==> src/rtl/lap_display_ctrl.sv <==
// Lap capture and display-mux select for the stopwatch.
// A lap press freezes live_time and selects it for HOLD_CYCLES cycles.
module lap_display_ctrl #(
    parameter int WIDTH       = 16,
    parameter int HOLD_CYCLES = 200,
    parameter int CNT_W       = 4
) (
    input  logic             clk,
    input  logic             rst_n,
    input  logic             lap_btn,
    input  logic             clear,
    input  logic [WIDTH-1:0] live_time,
    output logic             sel,
    output logic [WIDTH-1:0] lap_val,
    output logic [CNT_W-1:0] lap_cnt,
    output logic             lap_evt
);

    localparam int HW = $clog2(HOLD_CYCLES + 1);

    typedef enum logic {
        LIVE = 1'b0,
        SHOW = 1'b1
    } state_t;

    state_t           state, state_nxt;
    logic             btn_q;
    logic             press;
    logic [HW-1:0]    hold, hold_nxt;
    logic [WIDTH-1:0] val_nxt;
    logic [CNT_W-1:0] cnt_nxt;
    logic             evt_nxt;

    assign press = lap_btn & ~btn_q;
    assign sel   = (state == SHOW);

    always_ff @(posedge clk) begin
        if (!rst_n) begin
            state   <= LIVE;
            btn_q   <= 1'b1;
            hold    <= '0;
            lap_val <= '0;
            lap_cnt <= '0;
            lap_evt <= 1'b0;
        end else begin
            state   <= state_nxt;
            btn_q   <= lap_btn;
            hold    <= hold_nxt;
            lap_val <= val_nxt;
            lap_cnt <= cnt_nxt;
            lap_evt <= evt_nxt;
        end
    end

    // clear outranks a press, and a press outranks the countdown
    always_comb begin
        state_nxt = state;
        hold_nxt  = hold;
        val_nxt   = lap_val;
        cnt_nxt   = lap_cnt;
        evt_nxt   = 1'b0;
        if (clear) begin
            state_nxt = LIVE;
            hold_nxt  = '0;
            val_nxt   = '0;
            cnt_nxt   = '0;
        end else if (press) begin
            state_nxt = SHOW;
            hold_nxt  = HW'(HOLD_CYCLES - 1);
            val_nxt   = live_time;
            cnt_nxt   = lap_cnt + CNT_W'(1);
            evt_nxt   = 1'b1;
        end else if (state == SHOW) begin
            if (hold == '0) begin
                state_nxt = LIVE;
            end else begin
                hold_nxt = hold - HW'(1);
            end
        end
    end

endmodule

==> config.mk <==
export PLATFORM = asap7
export DESIGN_NAME = lap_display_ctrl
export DESIGN_NICKNAME = d
export VERILOG_FILES = /design/src/rtl/lap_display_ctrl.sv
export SDC_FILE = /design/constraint.sdc
export NUM_CORES = 1
export LEC_CHECK = 0
export BUFFER_PORTS_ARGS = -buffer_cell BUFx2_ASAP7_75t_R
export CAP_MARGIN = 40
export CORE_UTILIZATION = 47
export CORNER = TC
export CTS_CLUSTER_DIAMETER = 15
export DETAILED_ROUTE_END_ITERATION = 10
export GPL_ROUTABILITY_DRIVEN = 1
export PLACE_DENSITY = 0.81
export SYNTH_ARGS = -nofsm -noshare
export SYNTH_HDL_FRONTEND = slang
export SYNTH_SLANG_ARGS = --single-unit
==> constraint.sdc <==
# times in ps, capacitances in fF
create_clock -name clk -period 240 [get_ports clk]
set_clock_uncertainty 15 [all_clocks]
set_input_delay 36 -clock clk [delete_from_list [all_inputs] [get_ports clk]]
set_output_delay 36 -clock clk [all_outputs]
set_load 0.5 [all_outputs]
==> results of run 1 <==
metal layers:
| metal | track usage | routed length (µm) |
|---|---|---|
| M7 | 0 | 0 |
| M6 | 0 | 0 |
| M5 | 0.0260 | 22 |
| M4 | 0.0387 | 29 |
| M3 | 0.131 | 162 |
| M2 | 0.125 | 127 |
synthesized netlist by cell type:
library cell and number:
XNOR2x2_ASAP7_75t_R 2, AND3x1_ASAP7_75t_R 6, XOR2x2_ASAP7_75t_R 1, OA31x2_ASAP7_75t_R 1, DFFHQNx1_ASAP7_75t_R 31, AOI21x1_ASAP7_75t_R 4
NOR2x1_ASAP7_75t_R 2, OR4x1_ASAP7_75t_R 1, AND4x1_ASAP7_75t_R 2, INVx2_ASAP7_75t_R 1, OAI21x1_ASAP7_75t_R 2, AOI211x1_ASAP7_75t_R 1
BUFx2_ASAP7_75t_R 6, BUFx6f_ASAP7_75t_R 1, NAND2x1_ASAP7_75t_R 5, AND2x2_ASAP7_75t_R 6, NAND3x1_ASAP7_75t_R 2, OR2x2_ASAP7_75t_R 16
OA211x2_ASAP7_75t_R 17, INVx1_ASAP7_75t_R 25, AO21x1_ASAP7_75t_R 4, OA21x2_ASAP7_75t_R 4, AND4x2_ASAP7_75t_R 2, OR3x1_ASAP7_75t_R 1
through the flow:
step                cells  power, mW  instance area, µm²  utilization  setup TNS, ps
detailed placement    231      0.190                23.5        0.600              0
finish                243      0.280                24.6        0.626              0
global route          243      0.286                24.6        0.626              0
global placement      231      0.189                23.5        0.600              0
floorplan             143      0.180                19.1            -         -0.568
CTS                   243      0.281                24.6        0.626              0
layout make-up:
cell class	count	area [µm²]	share of cell area
clock buffer	8	0.714	0.0291
inverter	26	1.15	0.0469
multi-input combinational	79	8.33	0.339
sequential	31	9.04	0.368
tap	46	1.34	0.0546
timing repair buffer	53	3.98	0.162
power by group through the flow:
| stage | Clock [mW] | Sequential (mW) | Combinational, mW |
|---|---|---|---|
| 6_report | 0.0960 | 0.157 | 0.0271 |
| 5_1_grt | 0.101 | 0.157 | 0.0285 |
| 3_3_place_gp | 0 | 0.164 | 0.0256 |
| 2_1_floorplan | 0 | 0.164 | 0.0165 |
| 3_5_place_dp | 0 | 0.164 | 0.0261 |
| 4_1_cts | 0.0970 | 0.157 | 0.0273 |
cell families after synthesis:
group,share of synthesized area
buf+inv,0.0908
xor+xnor,0.0252
flops,0.473
compound gates,0.201
simple gates,0.210
timing repair:
action,CTS,global route
setup buffers,0,0
endpoints found under the hold margin,2,0
setup endpoints to repair,0,0
hold buffers,4,0
worst paths after layout:
kind                               from      end  slack [ps]  cells past startpoint
worst max-delay path            hold[1]  hold[6]          11                      4
worst min-delay path              rst_n  lap_evt           3                      3
worst max register to register  hold[1]  hold[6]          11                      4
worst min register to register  hold[4]  hold[4]          55                      2
tightest hold or removal path, cell delays in order:
cell                delay, ps
BUFx2_ASAP7_75t_R          15
BUFx2_ASAP7_75t_R          19
AND3x1_ASAP7_75t_R         15
state kept, by name (all words and copies together), names as in the netlist:
signal	count
lap_cnt	4
lap_evt	1
btn_q	1
sel	1
lap_val	16
hold	8
==> impl_summary.txt, run 1 <==
----------------------------------------------------
[Run status]
  Run status ... complete, no violations

[Routing]
  Drt total wl ... 341 µm
  Mean routed wirelength per cell ... between 1 and 1.5 µm
  Count of vias placed by the detailed router ... 1367
  First-pass iteration count of the detailed router ... 2
  DRT antenna net count ... 0
  DRC violation total after the first TritonRoute iteration ... 19
  Via density per instance ... around 5.6
  Final routed DRC violation total ... 0

[Power]
  Ratio of total power to cell area ... 11400 nW/µm²
  Cell internal pwr ... 0.217 mW
  P_leak ... 24.4 nW
  Switching Power ... 0.0630 mW
  Clock group share of total power ... 0.343
  Fraction of power spent switching nets ... 0.225
  VDD IR-drop max ... 3.73 mV
  Part of the power in combinational logic ... 0.097
  Power share of the sequential group ... 0.560

[STA]
  Tightest Pin Transition ... 86.2 ps
  Max-slew headroom ... 0.731
  Unrepaired setup endpoints after global routing ... no
  Slew Viols, Final ... 0
  Post-route setup slack ... around 11 ps
  Tightest hold margin ... 2.89 ps
  Max Freq ... 4360 MHz
  Final period demand of the worst path ... 229 ps
  Final worst-path cycle share ... 0.955
  Setup Viol. Count Final ... 0
  Final hold violations ... 0

[Layout]
  Leading cell type in the layout, fill and taps excluded ... BUFx2_ASAP7_75t_R
  Area overhead of the layout relative to synthesis ... 28.5%
  Ant diodes ... 0
  Post-layout net count ... between 200 and 250
  Filler Cells Inserted ... 211
  Fraction of final layout cells sized beyond drive strength 1 ... 0.563
  Most frequent cells in the layout ... BUFx2_ASAP7_75t_R (52), DFFHQNx1_ASAP7_75t_R (31), INVx1_ASAP7_75t_R (25)

[Worst setup path]
  Delay of the slowest cell on the worst path ... 59 ps
  Highest-delay cell along the critical path ... DFFHQNx1_ASAP7_75t_R
  Worst path required time ... 262 ps
  Class of the most critical setup path ... flip-flop to flip-flop
  Sort of element at the start of the critical path ... flip-flop
  Critical path's top delay family ... simple AND/OR/NAND/NOR gates
  Arrival time worst endpoint ... between 200 and 300 ps
  Kind of capture point of the worst setup path ... flip-flop
  Cell Chain, Critical Path ... AND4x2, AND4x2, AND3x1, OA31x2
  Critical Path Most Common Cell ... AND4x2_ASAP7_75t_R
  Buf/Inv on CP ... 0
  Maximum net fanout on the critical path ... 4

[Die]
  Effective utilization at floorplan ... 0.487
  Die footprint ... 70.1 µm²
  Number of ports placed on the die boundary ... 42
  Die span in y ... 8.37 µm
  Die Span X ... 8.37 µm
  Row Count ... 23
  Floorplan Core Area ... approximately 39 µm²

[Synthesis]
  Synthesized Nets ... 163
  Biggest area contributors in the synthesized netlist ... DFFHQNx1_ASAP7_75t_R (47%), OA211x2_ASAP7_75t_R (10%), OR2x2_ASAP7_75t_R (7.3%)
  Post-synth top area share ... 0.473
  Netlist area before placement ... about 19 µm²
  Cell taking the most area after synthesis ... DFFHQNx1_ASAP7_75t_R
  Post-synth cell types ... 24
  Average footprint of a synthesized cell ... between 0.1 and 0.15 µm²
  Register bit count reported by yosys ... 31
  Post-synthesis sequential area ratio ... 0.473
  Warnings from Yosys ... 1
  Syn Inst Count ... 143

[Job]
  Max-capacitance violation count ... 0

[Clock tree]
  Buffer depth of the longest clock path ... 2
  Sink Count ... 31
  PostCTS Resize Cnt ... 0
  Clk slew on worst S/H paths ... 29 ps
  Clock latency on the worst-skew pair ... 49 ps
  Number of levels in the clock H-tree ... 2
  Number of buffers inserted during clock tree synthesis ... 5
  TritonCTS clock tree ... done
  Clock Root Buffer ... BUFx2_ASAP7_75t_R

[GRT]
  Pin count of the biggest net entering global routing ... 29
  Aggregate global routing overflow ... 0
  Number of global-route vias before repair ... 1384
  GRT Overall Usage ... 0.0653
  Wire length of the first global-routing pass ... 569 µm

[Placement]
  Dpl ws ... 12.2 ps
  Global placement routability congestion ... 0.493
  Port bufs ... 41
  Detailed placement HPWL ... 262 µm

[Worst hold path]
  Type of the worst min-delay path ... input port to flip-flop

----------------------------------------------------
Note: power is estimated with default switching activity, not from simulation.
==> inputs of run 2 (changes only) <==
--- a/config.mk
+++ b/config.mk
@@ -5,14 +5,17 @@
 export SDC_FILE = /design/constraint.sdc
 export NUM_CORES = 1
 export LEC_CHECK = 0
+export ABC_AREA = 1
 export BUFFER_PORTS_ARGS = -buffer_cell BUFx2_ASAP7_75t_R
 export CAP_MARGIN = 40
-export CORE_UTILIZATION = 47
+export CORE_MARGIN = 1
+export CORE_UTILIZATION = 49
 export CORNER = TC
+export CTS_BUF_LIST = BUFx4_ASAP7_75t_R BUFx8_ASAP7_75t_R
 export CTS_CLUSTER_DIAMETER = 15
 export DETAILED_ROUTE_END_ITERATION = 10
 export GPL_ROUTABILITY_DRIVEN = 1
-export PLACE_DENSITY = 0.81
+export PLACE_DENSITY = 0.84
 export SYNTH_ARGS = -nofsm -noshare
 export SYNTH_HDL_FRONTEND = slang
 export SYNTH_SLANG_ARGS = --single-unit
==> run 2 against run 1 <==
Against the previous run:
- register-to-register slack better by 3 ps
- total power grew 4.2%
- count of clock-buffer cells in the layout shrank 2
- final area rose by 5.1%
- critical endpoint is now hold[0]
- largest cell class unchanged
- largest power group unchanged
==> impl_summary.txt, run 2 <==
----------------------------------------------------
[STA]
  Post-route setup slack ... 13.5 ps (+2.85 ps)
  Setup Viol. Count Final ... 0 (unchanged)
  Unrepaired setup endpoints after global routing ... no
  Tightest Pin Transition ... 78.7 ps (-7.55 ps)
  Final worst-path cycle share ... 0.944 (-0.0119)
  Slew Viols, Final ... 0 (unchanged)
  Accumulated negative setup slack ... 0 ps (unchanged)
  Final hold violations ... 0 (unchanged)
  Final period demand of the worst path ... 226 ps (-2.85 ps)
  Max Freq ... 4420 MHz (+1.3%)
  Max-slew headroom ... 0.754 (+0.0236)

[Placement]
  Count of placed standard cells including taps ... 227 (-1.7%)
  Post-DP Area ... 23.6 µm² (+0.25%)
  Dpl ws ... 10.8 ps (-1.44 ps)
  Global placement routability congestion ... 0.523 (+6.2%)
  Detailed placement HPWL ... 264 µm (+0.76%)
  Port bufs ... 41 (unchanged)

[Layout]
  Largest registers ... lap_val x16, hold x8, lap_cnt x4
  Non-filler cells, final ... 254 (+4.5%)
  Leading cell type in the layout, fill and taps excluded ... BUFx2_ASAP7_75t_R
  Non-Filler Cell Area, Final ... 25.8 µm² (+5.1%)
  Filler Cells Inserted ... 183 (-13%)
  Most frequent cells in the layout ... BUFx2_ASAP7_75t_R (60), DFFHQNx1_ASAP7_75t_R (31), INVx1_ASAP7_75t_R (30)
  Flip-flop count of the largest register after layout ... 16 (unchanged)
  Fraction of final layout cells sized beyond drive strength 1 ... 0.452 (-0.111)
  Register name with the most flops ... lap_val
  Ant diodes ... 0 (unchanged)
  Post-layout net count ... 229 (+6.0%)
  Area overhead of the layout relative to synthesis ... 33.8%

[Worst setup path]
  Critical path's top delay family ... simple AND/OR/NAND/NOR gates
  Critical Path Most Common Cell ... AOI21x1_ASAP7_75t_R
  Highest-delay cell along the critical path ... DFFHQNx1_ASAP7_75t_R
  Cell Chain, Critical Path ... NAND2x2, NOR2x2, AOI21x1, BUFx3, OR2x4, AOI21x1
  Class of the most critical setup path ... flip-flop to flip-flop
  Arrival time worst endpoint ... 254 ps (+3 ps)
  Worst R2R Path Depth ... 6 (+2)
  Delay of the slowest cell on the worst path ... 67 ps (+8 ps)
  Kind of capture point of the worst setup path ... flip-flop
  Worst path required time ... 267 ps (+6 ps)
  Sort of element at the start of the critical path ... flip-flop
  Worst reg2reg setup slack ... 14 ps (+3 ps)
  Maximum net fanout on the critical path ... 5 (+1)
  Buf/Inv on CP ... 1 (+1)
  Reg-to-reg critical path endpoint ... hold[0]
  Startpoint of the most critical register-to-register path ... hold[1]

[Die]
  Number of ports placed on the die boundary ... 42 (unchanged)
  Die footprint ... 68.5 µm² (-2.4%)
  Effective utilization at floorplan ... 0.523 (+0.0361)
  Row Count ... 22 (-4.3%)
  Die Span X ... 8.27 µm (-1.2%)
  Floorplan Core Area ... 36.9 µm² (-6.0%)
  Die span in y ... 8.27 µm (-1.2%)

[Routing]
  DRC violation total after the first TritonRoute iteration ... 22 (+3)
  DRT antenna net count ... 0 (unchanged)
  Drt total wl ... 348 µm (+2.1%)
  Final routed DRC violation total ... 0 (unchanged)
  M2 WL ... 124 µm (-2.4%)
  Routed length on M3 ... 170 µm (+4.9%)
  First-pass iteration count of the detailed router ... 2 (unchanged)
  Mean routed wirelength per cell ... 1.37 µm (-2.4%)
  Via density per instance ... 5.50 (-2.2%)
  M4 layer wire length in the routed design ... 34 µm (+17%)
  Count of vias placed by the detailed router ... 1398 (+2.3%)

[GRT]
  GRT Overall Usage ... 0.0658 (+0.000454)
  Pin count of the biggest net entering global routing ... 19 (-34%)
  Aggregate global routing overflow ... 0 (unchanged)
  Number of global-route vias before repair ... 1403 (+1.4%)
  Wire length of the first global-routing pass ... 566 µm (-0.53%)

[Synthesis]
  Post-synth top area share ... 0.469 (-0.00465)
  Most used flip-flop cell after synthesis ... DFFHQNx1_ASAP7_75t_R
  Proportion of synthesized flip-flops having asynchronous set or reset ... 0 (unchanged)
  Cell types with the highest counts after synthesis ... DFFHQNx1_ASAP7_75t_R (31), INVx1_ASAP7_75t_R (30), AOI21x1_ASAP7_75t_R (14)
  Post-synthesis sequential area ratio ... 0.469 (-0.00465)
  Biggest area contributors in the synthesized netlist ... DFFHQNx1_ASAP7_75t_R (47%), AOI21x1_ASAP7_75t_R (8.5%), INVx1_ASAP7_75t_R (6.8%)
  Most repeated cell in the gate-level netlist after synthesis ... DFFHQNx1_ASAP7_75t_R
  Post-synth cell types ... 24 (unchanged)
  Cell taking the most area after synthesis ... DFFHQNx1_ASAP7_75t_R
  Warnings from Yosys ... 1 (unchanged)
  Average footprint of a synthesized cell ... 0.137 µm² (+2.4%)
  Synthesized Nets ... 161 (-1.2%)
  Netlist area before placement ... 19.3 µm² (+0.99%)
  Syn Inst Count ... 141 (-1.4%)
  Register bit count reported by yosys ... 31 (unchanged)

[Clock tree]
  Clk slew on worst S/H paths ... 20 ps (-8 ps)
  TritonCTS clock tree ... done
  Buffer depth of the longest clock path ... 2 (unchanged)
  Clock Root Buffer ... BUFx4_ASAP7_75t_R
  Number of levels in the clock H-tree ... 2 (unchanged)
  PostCTS Resize Cnt ... 0 (unchanged)
  Clock latency on the worst-skew pair ... 54 ps (+5 ps)
  Sink Count ... 31 (unchanged)
  Number of buffers inserted during clock tree synthesis ... 5 (unchanged)

[Worst hold path]
  Worst hold path stage count ... 4 (+1)
  Startpoint of the tightest hold check path ... lap_btn
  Hold worst-path end ... btn_q
  Type of the worst min-delay path ... input port to flip-flop

[Power]
  Total power of the final layout ... 0.292 mW (+4.2%)
  VDD IR-drop max ... 4.43 mV (+19%)
  Ratio of total power to cell area ... 11300 nW/µm² (-0.82%)
  P_leak ... 23.9 nW (-2.0%)

[Run status]
  Run status ... complete, no violations

[Job]
  Max-capacitance violation count ... 0 (unchanged)

----------------------------------------------------
-- run 2: power breakdown --
group,internal [mW],switching (mW)
Clock,0.0541,0.0515
Combinational,0.0153,0.0141
Sequential,0.155,0.00144
-- run 2: cells by family after synthesis --
| kind of cell | Yosys count | share of synthesized area |
|---|---|---|
| AOI/OAI and AO/OA | 42 | 0.269 |
| xor gates and xnor gates | 1 | 0.00831 |
| buffers and inverters | 34 | 0.0869 |
| DFF | 31 | 0.469 |
| and+or+nand+nor | 33 | 0.167 |
-- run 2: repair_timing --
action                     CTS  global route
hold buffers                19             0
hold endpoints to repair    17             0
setup endpoints to repair    0             0
setup buffers                0             0
-- run 2: worst register-to-register path: stages (launching register included) --
cell                  delay, ps
DFFHQNx1_ASAP7_75t_R         67
NAND2x2_ASAP7_75t_R          21
NOR2x2_ASAP7_75t_R           24
AOI21x1_ASAP7_75t_R          18
BUFx3_ASAP7_75t_R            26
OR2x4_ASAP7_75t_R            33
AOI21x1_ASAP7_75t_R          12
-- run 2: worst max path at each step --
stage	from	end	depth (start not counted)
2_1_floorplan	hold[0]	hold[5]	6
3_3_place_gp	hold[1]	hold[0]	6
3_5_place_dp	hold[1]	hold[0]	6
4_1_cts	hold[1]	hold[0]	6
5_1_grt	hold[1]	hold[0]	6
6_report	hold[1]	hold[0]	6
-- run 2: through the flow --
stage / util / hold slack [ps]
2_1_floorplan: - / 17.1
3_3_place_gp: 0.640 / 36.1
3_5_place_dp: 0.640 / 36.6
4_1_cts: 0.700 / 2.29
5_1_grt: 0.700 / 1.63
6_report: 0.700 / 2.05
-- run 2: metal layers --
layer	GRT usage	vias up	share of wire
M7	0	-	0
M6	0	0	0
M5	0.0251	0	0.057
M4	0.0418	25	0.098
M3	0.138	72	0.49
M2	0.116	715	0.36
M1	-	586	-
-- run 2: area by class of cell --
| cell class | count | area (µm²) | share of cell area |
|---|---|---|---|
| clock inverter | 2 | 0.131 | 0.00508 |
| timing repair buffer | 64 | 4.72 | 0.183 |
| clock buffer | 6 | 0.685 | 0.0266 |
| multi-input combinational | 76 | 8.57 | 0.332 |
| sequential | 31 | 9.04 | 0.350 |
| tap | 44 | 1.28 | 0.0497 |
| inverter | 31 | 1.37 | 0.0531 |
==> inputs of run 3 (changes only) <==
--- a/config.mk
+++ b/config.mk
@@ -9,13 +9,14 @@
 export BUFFER_PORTS_ARGS = -buffer_cell BUFx2_ASAP7_75t_R
 export CAP_MARGIN = 40
 export CORE_MARGIN = 1
-export CORE_UTILIZATION = 49
+export CORE_UTILIZATION = 54
 export CORNER = TC
 export CTS_BUF_LIST = BUFx4_ASAP7_75t_R BUFx8_ASAP7_75t_R
 export CTS_CLUSTER_DIAMETER = 15
 export DETAILED_ROUTE_END_ITERATION = 10
 export GPL_ROUTABILITY_DRIVEN = 1
-export PLACE_DENSITY = 0.84
+export PLACE_DENSITY = 0.87
+export SETUP_SLACK_MARGIN = 15.0
 export SYNTH_ARGS = -nofsm -noshare
 export SYNTH_HDL_FRONTEND = slang
 export SYNTH_SLANG_ARGS = --single-unit
==> constraint.sdc (replaced) <==
# times in ps, capacitances in fF
create_clock -name clk -period 255 [get_ports clk]
set_clock_uncertainty 15 [all_clocks]
set_input_delay 38.25 -clock clk [delete_from_list [all_inputs] [get_ports clk]]
set_output_delay 38.25 -clock clk [all_outputs]
set_load 0.5 [all_outputs]
==> run 3 against run 2 <==
Against the previous run:
- worst setup slack better by 9.7 ps
- register-to-register slack better by 9.7 ps
- final area down 0.73%
- count of clock-buffer cells in the layout unchanged
- first-iteration DRC count down 45%
- clock power down 14%
- critical path depth unchanged
- routed wire length down 4.9%
==> impl_summary.txt, run 3 (synthesized netlist as in run 2, its figures left out) <==
----------------------------------------------------
[GRT]
  Number of global-route vias before repair ... 1382 (-1.5%)
  Pin count of the biggest net entering global routing ... 19 (unchanged)
  GRT Overall Usage ... 0.0703 (+0.00456)
  Wire length of the first global-routing pass ... 543 µm (-4.1%)
  Aggregate global routing overflow ... 0 (unchanged)

[Die]
  Die span in y ... 7.98 µm (-3.6%)
  Effective utilization at floorplan ... 0.573 (+0.0498)
  Die Span X ... 7.98 µm (-3.6%)
  Number of ports placed on the die boundary ... 42 (unchanged)
  Row Count ... 21 (-4.5%)
  Die footprint ... 63.6 µm² (-7.1%)
  Floorplan Core Area ... 33.7 µm² (-8.7%)

[Power]
  Power share of the sequential group ... 0.555 (+0.018)
  Ratio of total power to cell area ... 10400 nW/µm² (-8.1%)
  Switching Power ... 0.0618 mW (-8.0%)
  Part of the power in combinational logic ... 0.104 (+0.003)
  Total power of the final layout ... 0.266 mW (-8.8%)
  VDD IR-drop max ... 3.26 mV (-26%)
  Clock group share of total power ... 0.342 (-0.020)
  Fraction of power spent switching nets ... 0.232 (+0.00199)
  Cell internal pwr ... 0.205 mW (-9.0%)
  P_leak ... 23.8 nW (-0.71%)

[Placement]
  Detailed placement HPWL ... 260 µm (-1.5%)
  Port bufs ... 41 (unchanged)
  Post-DP Area ... 23.5 µm² (-0.25%)
  Global placement routability congestion ... 0.500 (-4.5%)

[Layout]
  Fraction of final layout cells sized beyond drive strength 1 ... 0.450 (-0.00262)
  Non-Filler Cell Area, Final ... 25.6 µm² (-0.73%)
  Filler Cells Inserted ... 139 (-24%)
  Leading cell type in the layout, fill and taps excluded ... BUFx2_ASAP7_75t_R
  Most frequent cells in the layout ... BUFx2_ASAP7_75t_R (60), DFFHQNx1_ASAP7_75t_R (31), INVx1_ASAP7_75t_R (30)
  Post-layout net count ... 229 (unchanged)
  Area overhead of the layout relative to synthesis ... 32.8%
  Final core occ ... 0.761 (+0.0610)
  Register name with the most flops ... lap_val
  Flip-flop count of the largest register after layout ... 16 (unchanged)
  Ant diodes ... 0 (unchanged)
  Largest registers ... lap_val x16, hold x8, lap_cnt x4

[STA]
  Final hold violations ... 0 (unchanged)
  Tightest hold margin ... 5.11 ps (+3.05 ps)
  Max-slew headroom ... 0.761 (+0.00668)
  Slew Viols, Final ... 0 (unchanged)
  Setup Viol. Count Final ... 0 (unchanged)
  Accumulated negative setup slack ... 0 ps (unchanged)
  Final worst-path cycle share ... 0.909 (-0.0346)
  Unrepaired setup endpoints after global routing ... no
  Tightest Pin Transition ... 76.5 ps (-2.14 ps)
  Max Freq ... 4310 MHz (-2.3%)
  Final period demand of the worst path ... 232 ps (+5.32 ps)

[Clock tree]
  Clock latency on the worst-skew pair ... 54 ps (about the same)
  Sink Count ... 31 (unchanged)
  PostCTS Resize Cnt ... 0 (unchanged)
  Clk slew on worst S/H paths ... 19 ps (about the same)
  Number of levels in the clock H-tree ... 2 (unchanged)
  Number of buffers inserted during clock tree synthesis ... 5 (unchanged)
  Number of buffers inserted by post-CTS setup repair ... 0 (unchanged)
  TritonCTS clock tree ... done
  Hold bufs inserted after CTS ... 19 (unchanged)
  Buffer depth of the longest clock path ... 2 (unchanged)
  Clock Root Buffer ... BUFx4_ASAP7_75t_R

[Routing]
  Final routed DRC violation total ... 0 (unchanged)
  DRT antenna net count ... 0 (unchanged)
  M4 layer wire length in the routed design ... 32 µm (-5.9%)
  DRC violation total after the first TritonRoute iteration ... 12 (-45%)
  Count of vias placed by the detailed router ... 1387 (-0.79%)
  Drt total wl ... 331 µm (-4.9%)
  Highest Signal Layer ... M5
  Via density per instance ... 5.53 (+0.40%)
  M2 WL ... 118 µm (-4.8%)
  First-pass iteration count of the detailed router ... 2 (unchanged)
  Mean routed wirelength per cell ... 1.32 µm (-3.7%)
  Routed length on M3 ... 159 µm (-6.5%)

[Run status]
  Run status ... complete, no violations

[Worst setup path]
  Maximum net fanout on the critical path ... 7 (+2)
  Class of the most critical setup path ... flip-flop to flip-flop
  Arrival time worst endpoint ... 259 ps (+5 ps)
  Worst reg2reg setup slack ... 23 ps (+10 ps)
  Worst path required time ... 282 ps (+15 ps)
  Kind of capture point of the worst setup path ... flip-flop
  Sort of element at the start of the critical path ... flip-flop

[Job]
  Max-capacitance violation count ... 0 (unchanged)

[Worst hold path]
  Type of the worst min-delay path ... input port to flip-flop

----------------------------------------------------
[run 3: final cells by class]
class                   count  area, µm²  share of cell area
flip-flops and latches     31       9.04               0.353
multi-input cells          76       8.57               0.335
repair buffers             64       4.72               0.184
inverters                  31       1.37              0.0535
well taps                  42       1.22              0.0478
clock buffers               6      0.612              0.0239
clock inverters             1     0.0729             0.00285
[run 3: critical path, cell delays in order (launching register included)]
cell	delay [ps]
DFFHQNx1_ASAP7_75t_R	67
NAND2x2_ASAP7_75t_R	21
NOR2x2_ASAP7_75t_R	23
AOI21x1_ASAP7_75t_R	18
BUFx3_ASAP7_75t_R	28
OR2x4_ASAP7_75t_R	34
AOI21x1_ASAP7_75t_R	12
[run 3: per-stage QoR]
stage,setup slack (ps),std cells
final,23.2,251
after global placement,25.9,225
after detailed placement,22.7,225
after global routing,19.2,251
after floorplan,31.9,141
after CTS,24.2,251
[run 3: routing by layer]
metal  track usage  vias to the layer above
M7               0                        -
M6               0                        0
M5          0.0273                        0
M4          0.0444                       28
M3           0.144                       68
M2           0.131                      706
M1               -                      585
[run 3: path summary, 6_finish.rpt]
path               from  cells past startpoint          to
max             hold[1]                      6     hold[0]
min             lap_btn                      4       btn_q
max reg2reg     hold[1]                      6     hold[0]
min reg2reg  lap_val[3]                      2  lap_val[3]
[run 3: power groups by stage]
stage	Sequential, mW	Combinational, mW	Clock [mW]
floorplan	0.153	0.0145	0
finish	0.148	0.0276	0.0911
CTS	0.148	0.0277	0.0920
global placement	0.153	0.0225	0
detailed placement	0.153	0.0228	0
global route	0.148	0.0288	0.0969
